$ cat config.mk
export PLATFORM = asap7
export DESIGN_NAME = phy_tx_sched
export DESIGN_NICKNAME = d
export VERILOG_FILES = /design/src/rtl/phy_tx_sched.sv
export SDC_FILE = /design/constraint.sdc
export NUM_CORES = 1
export LEC_CHECK = 0
export BUFFER_PORTS_ARGS = -buffer_cell BUFx2_ASAP7_75t_R
export CELL_PAD_IN_SITES_DETAIL_PLACEMENT = 0
export CELL_PAD_IN_SITES_GLOBAL_PLACEMENT = 1
export CORE_MARGIN = 1
export CORE_UTILIZATION = 30
export CORNER = WC
export CTS_BUF_LIST = BUFx4_ASAP7_75t_R BUFx8_ASAP7_75t_R
export DETAILED_ROUTE_END_ITERATION = 8
export GPL_TIMING_DRIVEN = 0
export PLACE_DENSITY = 0.7
export RECOVER_POWER = 50
export SYNTH_ARGS = -nofsm -noshare
export SYNTH_HDL_FRONTEND = slang
export SYNTH_SLANG_ARGS = --single-unit
export TNS_END_PERCENT = 20
$ cat constraint.sdc
# times in ps, capacitances in fF
create_clock -name clk_f -period 530 [get_ports clk_f]
set_input_delay 26.5 -clock clk_f [delete_from_list [all_inputs] [get_ports clk_f]]
set_output_delay 26.5 -clock clk_f [all_outputs]
set_load 1 [all_outputs]
$ cat src/rtl/phy_tx_sched.sv
// phy_tx_sched: link bring-up FSM and two-requester transmit scheduler
// sitting in front of a PHY transmitter.
//
// Brings the link up (INIT -> TRAIN -> LINK), retries training a bounded
// number of times before latching FAIL, and in LINK grants one of two
// word sources per cycle, registering the granted word towards the PHY.
//
// Ports:
//   clk_f      in   word clock (single clock domain)
//   reset      in   synchronous, active-high
//   req0/data0 in   requester 0 request and word (held stable while req0)
//   req1/data1 in   requester 1 request and word (held stable while req1)
//   rx_active  in   receiver lock indication from the RX side
//   gnt0/gnt1  out  combinational grants, LINK only, at most one per cycle
//   data_input out  registered word to the PHY transmitter
//   valid      out  registered: data_input carries a new word this cycle
//   active     out  registered: PHY transmitter enabled (TRAIN/LINK)
//   state      out  INIT=0, TRAIN=1, LINK=2, FAIL=3
//   link_fail  out  registered: training retries exhausted
//
// Build option: define PHY_SCHED_RR_EN for round-robin arbitration;
// otherwise req0 has fixed priority over req1 and no pointer is built.
module phy_tx_sched #(
  parameter int INIT_CYCLES   = 4,
  parameter int LOCK_CYCLES   = 2,
  parameter int TRAIN_TIMEOUT = 64,
  parameter int MAX_RETRIES   = 3
) (
  input  logic        clk_f,
  input  logic        reset,
  input  logic        req0,
  input  logic [31:0] data0,
  input  logic        req1,
  input  logic [31:0] data1,
  input  logic        rx_active,
  output logic        gnt0,
  output logic        gnt1,
  output logic [31:0] data_input,
  output logic        valid,
  output logic        active,
  output logic [1:0]  state,
  output logic        link_fail
);

  typedef enum logic [1:0] {
    ST_INIT  = 2'd0,
    ST_TRAIN = 2'd1,
    ST_LINK  = 2'd2,
    ST_FAIL  = 2'd3
  } state_e;

  // One cycle counter serves both the INIT dwell and the TRAIN timeout.
  localparam int CYC_MAX = (INIT_CYCLES > TRAIN_TIMEOUT) ? INIT_CYCLES : TRAIN_TIMEOUT;
  localparam int CYC_W   = $clog2(CYC_MAX + 1);
  localparam int LOCK_W  = $clog2(LOCK_CYCLES + 1);
  localparam int RTY_W   = $clog2(MAX_RETRIES + 1);

  localparam logic [CYC_W-1:0]  INIT_LAST  = CYC_W'(INIT_CYCLES - 1);
  localparam logic [CYC_W-1:0]  TRAIN_LAST = CYC_W'(TRAIN_TIMEOUT - 1);
  localparam logic [CYC_W-1:0]  CYC_SAT    = CYC_W'(CYC_MAX);
  localparam logic [LOCK_W-1:0] LOCK_LAST  = LOCK_W'(LOCK_CYCLES - 1);
  localparam logic [RTY_W-1:0]  RTY_MAX    = RTY_W'(MAX_RETRIES);

  state_e            state_q, state_d;
  logic [CYC_W-1:0]  cyc_q, cyc_d;
  logic [LOCK_W-1:0] lock_q, lock_d;
  logic [RTY_W-1:0]  rty_q, rty_d;
  logic [RTY_W-1:0]  rty_inc;
  logic [31:0]       data_q, data_d;
  logic              valid_q, valid_d;
  logic              active_q, active_d;
  logic              link_fail_q, link_fail_d;
  logic              grant_ok;

  // Grants only in a healthy LINK cycle; a dropping rx_active or a reset
  // cycle suppresses them so no word is consumed and then lost.
  assign grant_ok = (state_q == ST_LINK) && rx_active && !reset;

`ifdef PHY_SCHED_RR_EN
  logic ptr_q, ptr_d;

  always_comb begin
    gnt0 = 1'b0;
    gnt1 = 1'b0;
    if (grant_ok) begin
      if (req0 && req1) begin
        gnt0 = !ptr_q;
        gnt1 = ptr_q;
      end else begin
        gnt0 = req0;
        gnt1 = req1;
      end
    end
    // Pointer hands priority to the requester that was not just served.
    ptr_d = ptr_q;
    if (gnt0) ptr_d = 1'b1;
    else if (gnt1) ptr_d = 1'b0;
  end

  always_ff @(posedge clk_f) begin
    if (reset) ptr_q <= 1'b0;
    else       ptr_q <= ptr_d;
  end
`else
  assign gnt0 = grant_ok && req0;
  assign gnt1 = grant_ok && req1 && !req0;
`endif

  assign rty_inc = (rty_q == RTY_MAX) ? rty_q : rty_q + 1'b1;

  always_comb begin
    state_d = state_q;
    cyc_d   = cyc_q;
    lock_d  = lock_q;
    rty_d   = rty_q;
    case (state_q)
      ST_INIT: begin
        if (cyc_q >= INIT_LAST) begin
          state_d = ST_TRAIN;
          cyc_d   = '0;
          lock_d  = '0;
        end else begin
          cyc_d = cyc_q + 1'b1;
        end
      end
      ST_TRAIN: begin
        // Lock is tested first so it wins over a coincident timeout.
        if (rx_active && (lock_q >= LOCK_LAST)) begin
          state_d = ST_LINK;
          cyc_d   = '0;
          lock_d  = '0;
          rty_d   = '0;
        end else if (cyc_q >= TRAIN_LAST) begin
          state_d = (rty_inc == RTY_MAX) ? ST_FAIL : ST_INIT;
          rty_d   = rty_inc;
          cyc_d   = '0;
          lock_d  = '0;
        end else begin
          cyc_d  = (cyc_q == CYC_SAT) ? cyc_q : cyc_q + 1'b1;
          lock_d = rx_active ? lock_q + 1'b1 : '0;
        end
      end
      ST_LINK: begin
        if (!rx_active) begin
          state_d = ST_TRAIN;
          cyc_d   = '0;
          lock_d  = '0;
        end
      end
      default: begin
        state_d = ST_FAIL;
      end
    endcase

    valid_d     = gnt0 || gnt1;
    data_d      = gnt0 ? data0 : (gnt1 ? data1 : data_q);
    active_d    = (state_d == ST_TRAIN) || (state_d == ST_LINK);
    link_fail_d = (state_d == ST_FAIL);
  end

  always_ff @(posedge clk_f) begin
    if (reset) begin
      state_q     <= ST_INIT;
      cyc_q       <= '0;
      lock_q      <= '0;
      rty_q       <= '0;
      data_q      <= '0;
      valid_q     <= 1'b0;
      active_q    <= 1'b0;
      link_fail_q <= 1'b0;
    end else begin
      state_q     <= state_d;
      cyc_q       <= cyc_d;
      lock_q      <= lock_d;
      rty_q       <= rty_d;
      data_q      <= data_d;
      valid_q     <= valid_d;
      active_q    <= active_d;
      link_fail_q <= link_fail_d;
    end
  end

  assign state      = state_q;
  assign data_input = data_q;
  assign valid      = valid_q;
  assign active     = active_q;
  assign link_fail  = link_fail_q;

endmodule

==> results of run 1 <==
## metal layers
metal / wire, um / global-route usage
M6: 0 / 0
M3: 361 / 0.1107
M7: 0 / 0
M4: 79 / 0.02766
M5: 47 / 0.02261
M2: 351 / 0.1347
## repair_timing
action | 4_1_cts | 5_1_grt
hold buffers | 2 | 0
setup buffers | 0 | 0
hold endpoints to repair | 3 | 0
gates resized for setup | 0 | 0
## worst max-delay path, cell delays in order, from the launching register on
cell      delay [ps]
DFFHQNx1         120
INVx3             34
OR5x1            106
INVx2             43
BUFx3             49
BUFx2             36
## power by group
group | leakage (nW) | switching (W) | internal (W) | total (W)
Combinational | 634 | 0.00000793 | 0.0000147 | 0.0000232
Clock | 13.7 | 0.0000264 | 0.0000195 | 0.0000459
Sequential | 116 | 0.00000117 | 0.0000821 | 0.0000834
## cell type report
class                   count  area, um2
repair buffers            109      7.946
well taps                  82      2.391
multi-input cells         181      17.76
plain buffers              52      4.622
clock inverters             2     0.1458
fillers                   656      74.72
inverters                  46      2.056
clock buffers               6     0.6853
flip-flops and latches     46      13.41
## cells by family after synthesis
logic type / synth area share
buffers and inverters: 0.1777
and+or+nand+nor: 0.2192
AOI/OAI and AO/OA: 0.2365
DFF: 0.3538
xor gates and xnor gates: 0.01269
## placed cells by master (no fill, tap or decap)
| cell type | synthesis | final |
|---|---|---|
| AND2x2 | 38 | 38 |
| AND3x1 | 3 | 3 |
| AND4x1 | 2 | 2 |
| AO21x1 | 37 | 37 |
| AO222x2 | 1 | 1 |
| AO32x1 | 1 | 1 |
| AOI21x1 | 2 | 2 |
| BUFx2 | 14 | 124 |
| BUFx3 | 33 | 32 |
| BUFx4 | 0 | 5 |
| BUFx6f | 5 | 5 |
| BUFx8 | 0 | 1 |
| DFFHQNx1 | 46 | 46 |
| INVx1 | 43 | 44 |
| INVx2 | 1 | 2 |
| INVx3 | 1 | 1 |
| INVx4 | 1 | 1 |
| NAND2x1 | 36 | 36 |
| NAND3x1 | 1 | 1 |
| NOR2x1 | 1 | 1 |
| OA211x2 | 37 | 37 |
| OA21x2 | 3 | 3 |
| OAI21x1 | 5 | 5 |
| OR2x2 | 1 | 1 |
| OR3x1 | 4 | 4 |
| OR4x1 | 1 | 1 |
| OR4x2 | 4 | 4 |
| OR5x1 | 1 | 1 |
| XNOR2x2 | 2 | 2 |
| XOR2x2 | 1 | 1 |
## flip-flops by register name, summed over array words and instances, names as in the netlist
signal / count
link_fail: 1
rty_q: 2
lock_q: 1
valid: 1
data_input: 32
active: 1
cyc_q: 6
state: 2
## per-stage QoR
stage          setup WS [ps]  instances
2_1_floorplan          93.99        325
3_3_place_gp           38.96        514
3_5_place_dp           40.91        514
4_1_cts                20.45        524
5_1_grt                2.950        524
6_report               30.20        524
## worst min path at each step
stage,end,depth (start not counted)
2_1_floorplan,cyc_q[2],1
3_3_place_gp,cyc_q[2],2
3_5_place_dp,cyc_q[3],2
4_1_cts,data_input[8],3
5_1_grt,data_input[8],3
6_report,data_input[8],3
==> results_dict.tcl, run 1 <==
set metrics [dict create \
    arrival_ps 473 \
    slew-limit-headroom 0.5748 \
    core-area_um2 123.7 \
    finalWirelength_um 840 \
    synth_cells 325 \
    synthTopCellsByCount "DFFHQNx1, INVx1, AND2x2" \
    finalInstanceArea_um2 49.02 \
    rsz0062_at_grt "false" \
    syn-mean-instance-area_um2 0.1166 \
    grtUsageTotal 0.05996 \
    grt_pass1_vias 3040 \
    fp.dieH_um 13.24 \
    fmax_mhz 2001 \
    grt_max_degree 15 \
    reg2reg_depth 7 \
    synth_most_common_cell "DFFHQNx1" \
    ys_seq_area_frac 0.3538 \
    crit_type "flip-flop to output pin" \
    dieArea_um2 175.3 \
    cp-startpoint "state[0]" \
    synth_top_cell_by_area "DFFHQNx1" \
    slew_viol_final 0 \
    grt_pass1_wl_um 1382 \
    grt_overflow_total 0 \
    end_kind "output pin" \
    fin_nets 510 \
    ys_seq_elements 46 \
    dr_total_vias 2978 \
    fin_skew_ps 5.706 \
    path_clk_slew_ps 39 \
    wl_per_cell_um 1.603 \
    clockBufferDepth 2 \
    first_pass_iters 4 \
    finalPower_w 0.0001525 \
    min_period_ps 499.8 \
    synth_cell_types 28 \
    hp-class "input port to flip-flop" \
    mappedNetlistNets 394 \
    drtAntennaViolNets 0 \
    rr_startpoint "state[0]" \
    clockRootBuffer "BUFx4" \
    async_reset_ff_frac 0 \
    crit_path_start_kind "flip-flop" \
    cts_buffers 5 \
    htreeDepth 2 \
    hold_viol_final 0 \
    pwr_density_cell_nw_per_um2 3110 \
    mappedNetlistArea_um2 37.91 \
    drive_above_1_share 0.5837 \
    reg2reg_to "data_input[22]" \
    required_ps 503 \
    yosysWarnings 1 \
    synth.top_cells.by_area "DFFHQNx1, OA211x2, AND2x2" \
    final.period_utilization 0.9430 \
    via_per_inst 5.683 \
    dpl-instance-area_um2 48.10 \
    syn_to_final_growth_pct 29.31 \
    synth-main-ff-cell "DFFHQNx1" \
    yosys.area.top_type_share 0.3538 \
    fp-row-count 41 \
    worstMarginPinSlew_ps 136.1 \
    place_hpwl_um 658.7 \
    pin_count 108 \
    hold_slack_ps 8.683 \
    diodes 0 \
    status "complete, no violations" \
    power.leakage_nw 764.3 \
    die_w_um 13.24 \
    cts.sinks 46 \
    start_util 0.3064 \
    cts_tree "done" \
    min_from "data1[8]" \
    maxCapViolations 0 \
    drtIter0Drc 85 \
    rrSetupSlack_ps 43 \
    worst-path-max-fanout 10 \
    final_util 0.3961 \
    endpoint "gnt0" \
    clk_latency_ps 83 \
    drc 0 \
    place_congestion 0.5137 \
    setup-violations-final 0 \
    peakVddDrop_v 0.001108 \
    place.port_buffers 107 \
    fin_setup_tns_ps 0 \
]
(Power assumes the default switching activity.)
==> run 2: changes to the inputs <==
Settings changed: CORE_ASPECT_RATIO set to 2, MAX_ROUTING_LAYER set to M5.
==> results_dict.tcl, run 2 (synthesis gave the netlist of run 1 again) <==
set metrics [dict create \
    grtUsageTotal 0.08311 \
    cts.sinks 46 \
    endpoint "gnt0" \
    place_congestion 0.5477 \
    syn_to_final_growth_pct 31.62 \
    hp-class "input port to flip-flop" \
    clockBufferDepth 2 \
    core-area_um2 123.5 \
    wl_per_cell_um 1.610 \
    slew_viol_final 0 \
    htreeDepth 2 \
    pwr_density_cell_nw_per_um2 3001 \
    final.period_utilization 0.9415 \
    cp-startpoint "state[0]" \
    drtAntennaViolNets 0 \
    rrSetupSlack_ps 44 \
    worst_path_max_delay_cell "DFFHQNx1" \
    fin_setup_tns_ps 0 \
    drc 0 \
    drive_above_1_share 0.5828 \
    p_clk_frac 0.287 \
    cts_tree "done" \
    largest_reg_flops 32 \
    hold_slack_ps 10.44 \
    worstMarginPinSlew_ps 136.0 \
    grt-busiest-layer "M3" \
    crit_type "flip-flop to output pin" \
    cpPeakStageDelay_ps 120 \
    layout_common_cells "BUFx2, DFFHQNx1, INVx1" \
    min_period_ps 499.0 \
    internal-power_w 0.0001154 \
    dieArea_um2 178.0 \
    p_comb_frac 0.156 \
    dr_total_vias 2989 \
    clockRootBuffer "BUFx4" \
    path_cells "INVx3 -> OR5x1 -> INVx2 -> BUFx3 -> BUFx2" \
    fmax_mhz 2004 \
    slew-limit-headroom 0.5749 \
    grtUsagem3 0.1451 \
    cts_setup_buffers 0 \
    use_m4 0.01744 \
    first_pass_iters 4 \
    cts.repair.resized 0 \
    reg2reg_to "data_input[29]" \
    dp_cells 548 \
    hold_viol_final 0 \
    die_w_um 9.948 \
    peakVddDrop_v 0.001144 \
    diodes 0 \
    clk_latency_ps 82 \
    grt_overflow_total 0 \
    regArea_um2 13.41 \
    cts_buffers 5 \
    fp.dieH_um 17.90 \
    fp-row-count 58 \
    arrival_ps 473 \
    gr-usage-m2 0.1161 \
    grt_pass1_wl_um 1448 \
    crit_path_start_kind "flip-flop" \
    p_seq_frac 0.557 \
    reg2reg_depth 7 \
    end_kind "output pin" \
    drtIter0Drc 32 \
    rsz0062_at_grt "false" \
    place_hpwl_um 732.5 \
    multiInputGateArea_um2 17.76 \
    cts_hold_buf 2 \
    pin_count 108 \
    status "complete, no violations" \
    crit_buf_inv 4 \
    final_common_cell "BUFx2" \
    start_util 0.3070 \
    cp_num_cells 5 \
    finalPower_w 0.0001497 \
    rr_startpoint "state[0]" \
    finalWirelength_um 897 \
    swShare 0.2240 \
    via_per_inst 5.366 \
    path_clk_slew_ps 37 \
    switchingPower_w 0.00003354 \
    place.port_buffers 107 \
    maxCapViolations 0 \
    grt_pass1_vias 3207 \
    worst-path-max-fanout 10 \
    fin_nets 510 \
    cp_top_family "buffers and inverters" \
    instances_no_fill 557 \
    power.leakage_nw 762.1 \
    fin_skew_ps 5.321 \
    fill_cells 681 \
    required_ps 503 \
    grt_max_degree 13 \
    setup-violations-final 0 \
]
## run 2: cell types whose count changed in the layout (fill, tap and decap cells not counted)
cell | previous run | this run
BUFx8 | 1 | 0
BUFx4 | 5 | 7
INVx4 | 1 | 0
INVx2 | 2 | 1
## run 2: through the flow
stage	setup WS, ps	instance area (um2)	utilization
final	31.00	49.89	0.4041
after global routing	6.960	49.89	0.4041
after CTS	24.44	49.95	0.4046
after detailed placement	39.23	49.09	0.3976
after global placement	39.18	49.09	0.3976
after floorplan	93.99	37.91	-
## run 2: power groups by stage
| stage | sequential (W) | combinational [W] | clock [W] |
|---|---|---|---|
| floorplan | 0.0000867 | 0.0000143 | 0 |
| global placement | 0.0000868 | 0.0000231 | 0 |
| detailed placement | 0.0000868 | 0.0000233 | 0 |
| CTS | 0.0000834 | 0.0000236 | 0.0000439 |
| global route | 0.0000834 | 0.0000246 | 0.0000471 |
| finish | 0.0000834 | 0.0000234 | 0.0000429 |
## run 2: area by class of cell
type	count	share of cell area
multi-input cells	181	0.3559
well taps	116	0.06780
flip-flops and latches	46	0.2688
plain buffers	52	0.09264
clock buffers	7	0.01432
repair buffers	109	0.1593
inverters	46	0.04120
## run 2: worst reg2reg max path: cells and delay by family (launching register included)
family | cells | stage delay, ps
buf+inv | 4 | 161
flops | 1 | 120
simple gates | 1 | 107
compound gates | 2 | 81
## run 2: worst min-delay path by stage
stage               startpoint            end  slack [ps]  cells past startpoint
floorplan                reset       cyc_q[2]          18                      1
finish                data1[8]  data_input[8]          10                      3
global route          data1[8]  data_input[8]           4                      3
detailed placement       reset       cyc_q[2]          62                      2
global placement         reset       cyc_q[3]          61                      2
CTS                   data1[8]  data_input[8]           7                      3
## run 2: routing by layer
metal	vias up	wire length [um]
M5	0	57
M7	-	0
M3	156	474
M4	63	54
M1	1260	-
M6	0	0
M2	1510	311
==> run 3: changes to the inputs <==
Settings changed: PLACE_DENSITY 0.7 to 0.72.
Clock period 530 ps to 450 ps, I/O delays scaled along.
==> results_dict.tcl, run 3 (synthesis gave the netlist of run 1 again) <==
set metrics [dict create \
    status "complete, no violations" \
    rsz0062_at_grt "true" \
    maxCapViolations 0 \
    place.port_buffers 107 \
    drive_above_1_share 0.5973 \
    place_congestion 0.5439 \
    dp_cells 548 \
    finalInstanceArea_um2 51.16 \
    power.leakage_nw 794.0 \
    hold_viol_final 0 \
    cp_common_cell "OA211x2" \
    place_hpwl_um 729.1 \
    syn_to_final_growth_pct 34.96 \
    min_period_ps 444.3 \
    crit_buf_inv 1 \
    cp_num_cells 6 \
    cpPeakStageDelay_ps 107 \
    path_clk_slew_ps 39 \
    endpoint "lock_q[0]" \
    crit_path_start_kind "flip-flop" \
    die_w_um 9.948 \
    fin_nets 520 \
    grtUsageTotal 0.08311 \
    final.period_utilization 0.9873 \
    grt_pass1_vias 3169 \
    finalWirelength_um 906 \
    final_util 0.4144 \
    wl_m3_um 485 \
    peakVddDrop_v 0.001493 \
    cts.sinks 46 \
    preCtsSetupSlack_ps -36.44 \
    reg2reg_depth 6 \
    pin_count 108 \
    largest_reg_flops 32 \
    worstMarginPinSlew_ps 105.7 \
    timing.final.ws_setup_ps 5.726 \
    fin_skew_ps 4.340 \
    fp.dieH_um 17.90 \
    wl_per_cell_um 1.595 \
    layout_common_cells "BUFx2, DFFHQNx1, INVx1" \
    grt_overflow_total 0 \
    slew_viol_final 0 \
    fmax_mhz 2251 \
    worst_path_max_delay_cell "DFFHQNx1" \
    diodes 0 \
    dr_total_vias 3033 \
    pwr_density_cell_nw_per_um2 3703 \
    hp-class "input port to flip-flop" \
    worst-path-max-fanout 6 \
    cp_top_family "simple AND/OR/NAND/NOR gates" \
    cp-startpoint "cyc_q[2]" \
    fp-row-count 58 \
    core-area_um2 123.5 \
    reg2reg_to "lock_q[0]" \
    crit_type "flip-flop to flip-flop" \
    required_ps 537 \
    arrival_ps 531 \
    wl_m4_um 56 \
    wl_m2_um 309 \
    slew-limit-headroom 0.6697 \
    grt_pass1_wl_um 1436 \
    path_cells "OR4x1 -> OR4x2 -> OA211x2 -> OA21x2 -> OA211x2 -> BUFx6f" \
    clockRootBuffer "BUFx4" \
    rr_startpoint "cyc_q[2]" \
    dr.max_layer_used "M5" \
    instances_no_fill 568 \
    htreeDepth 2 \
    drc 0 \
    final_common_cell "BUFx2" \
    cts_tree "done" \
    via_per_inst 5.340 \
    drtAntennaViolNets 0 \
    rrSetupSlack_ps 6 \
    first_pass_iters 3 \
    cts_buffers 5 \
    drtIter0Drc 40 \
    dpl-instance-area_um2 49.09 \
    grt_max_degree 14 \
    end_kind "flip-flop" \
    clk_latency_ps 82 \
    start_util 0.3070 \
    dieArea_um2 178.0 \
    setup-violations-final 0 \
    clockBufferDepth 2 \
]
-- run 3: worst min path at each step --
stage / startpoint / endpoint / slack (ps) / cells past startpoint
2_1_floorplan: reset / cyc_q[2] / 14 / 1
3_3_place_gp: reset / cyc_q[3] / 57 / 2
3_5_place_dp: reset / cyc_q[3] / 58 / 2
4_1_cts: data1[8] / data_input[8] / 0.9 / 3
5_1_grt: data0[8] / data_input[8] / 1 / 3
6_report: data0[8] / data_input[8] / 8 / 3
-- run 3: power breakdown --
group	internal [W]	switching [W]	total, W
combinational	0.0000175	0.00000989	0.0000281
sequential	0.0000967	0.00000117	0.0000980
clock	0.0000332	0.0000301	0.0000634
-- run 3: worst reg2reg max path: cells and delay by family, from the launching register on --
family / cells / stage delay, ps
DFF: 1 / 107
and+or+nand+nor: 2 / 158
buffers and inverters: 1 / 27
AOI/OAI and AO/OA: 3 / 156
-- run 3: metal layers --
metal,GRT usage,up-vias
M1,-,1281
M2,0.1117,1543
M3,0.1475,146
M4,0.01997,63
M5,0.02720,0
M6,-,0
M7,-,-
-- run 3: final cells by class --
cell class,instances,area [um2]
sequential,46,13.41
timing repair buffer,119,8.763
fill,695,72.30
inverter,46,2.100
tap,116,3.383
buffer,52,4.695
clock buffer,8,1.035
multi-input combinational,181,17.77
-- run 3: what timing repair did --
| action | CTS | global route |
|---|---|---|
| setup buffers | 2 | 7 |
| gates resized for setup | 3 | 1 |
| hold endpoints to repair | 4 | 1 |
| hold buffers | 2 | 1 |
| endpoints found under the setup margin | 32 | 30 |
| pin swaps | 1 | 4 |
| cloned | 0 | 0 |
-- run 3: metrics by stage --
step	setup TNS, ps	hold slack, ps	total power [W]
6_report	0	8.404	0.0001894
5_1_grt	-3.255	1.491	0.0001960
4_1_cts	-4.570	0.9480	0.0001913
3_5_place_dp	-795.4	57.55	0.0001295
3_3_place_gp	-926.8	56.51	0.0001293
2_1_floorplan	0	13.82	0.0001189
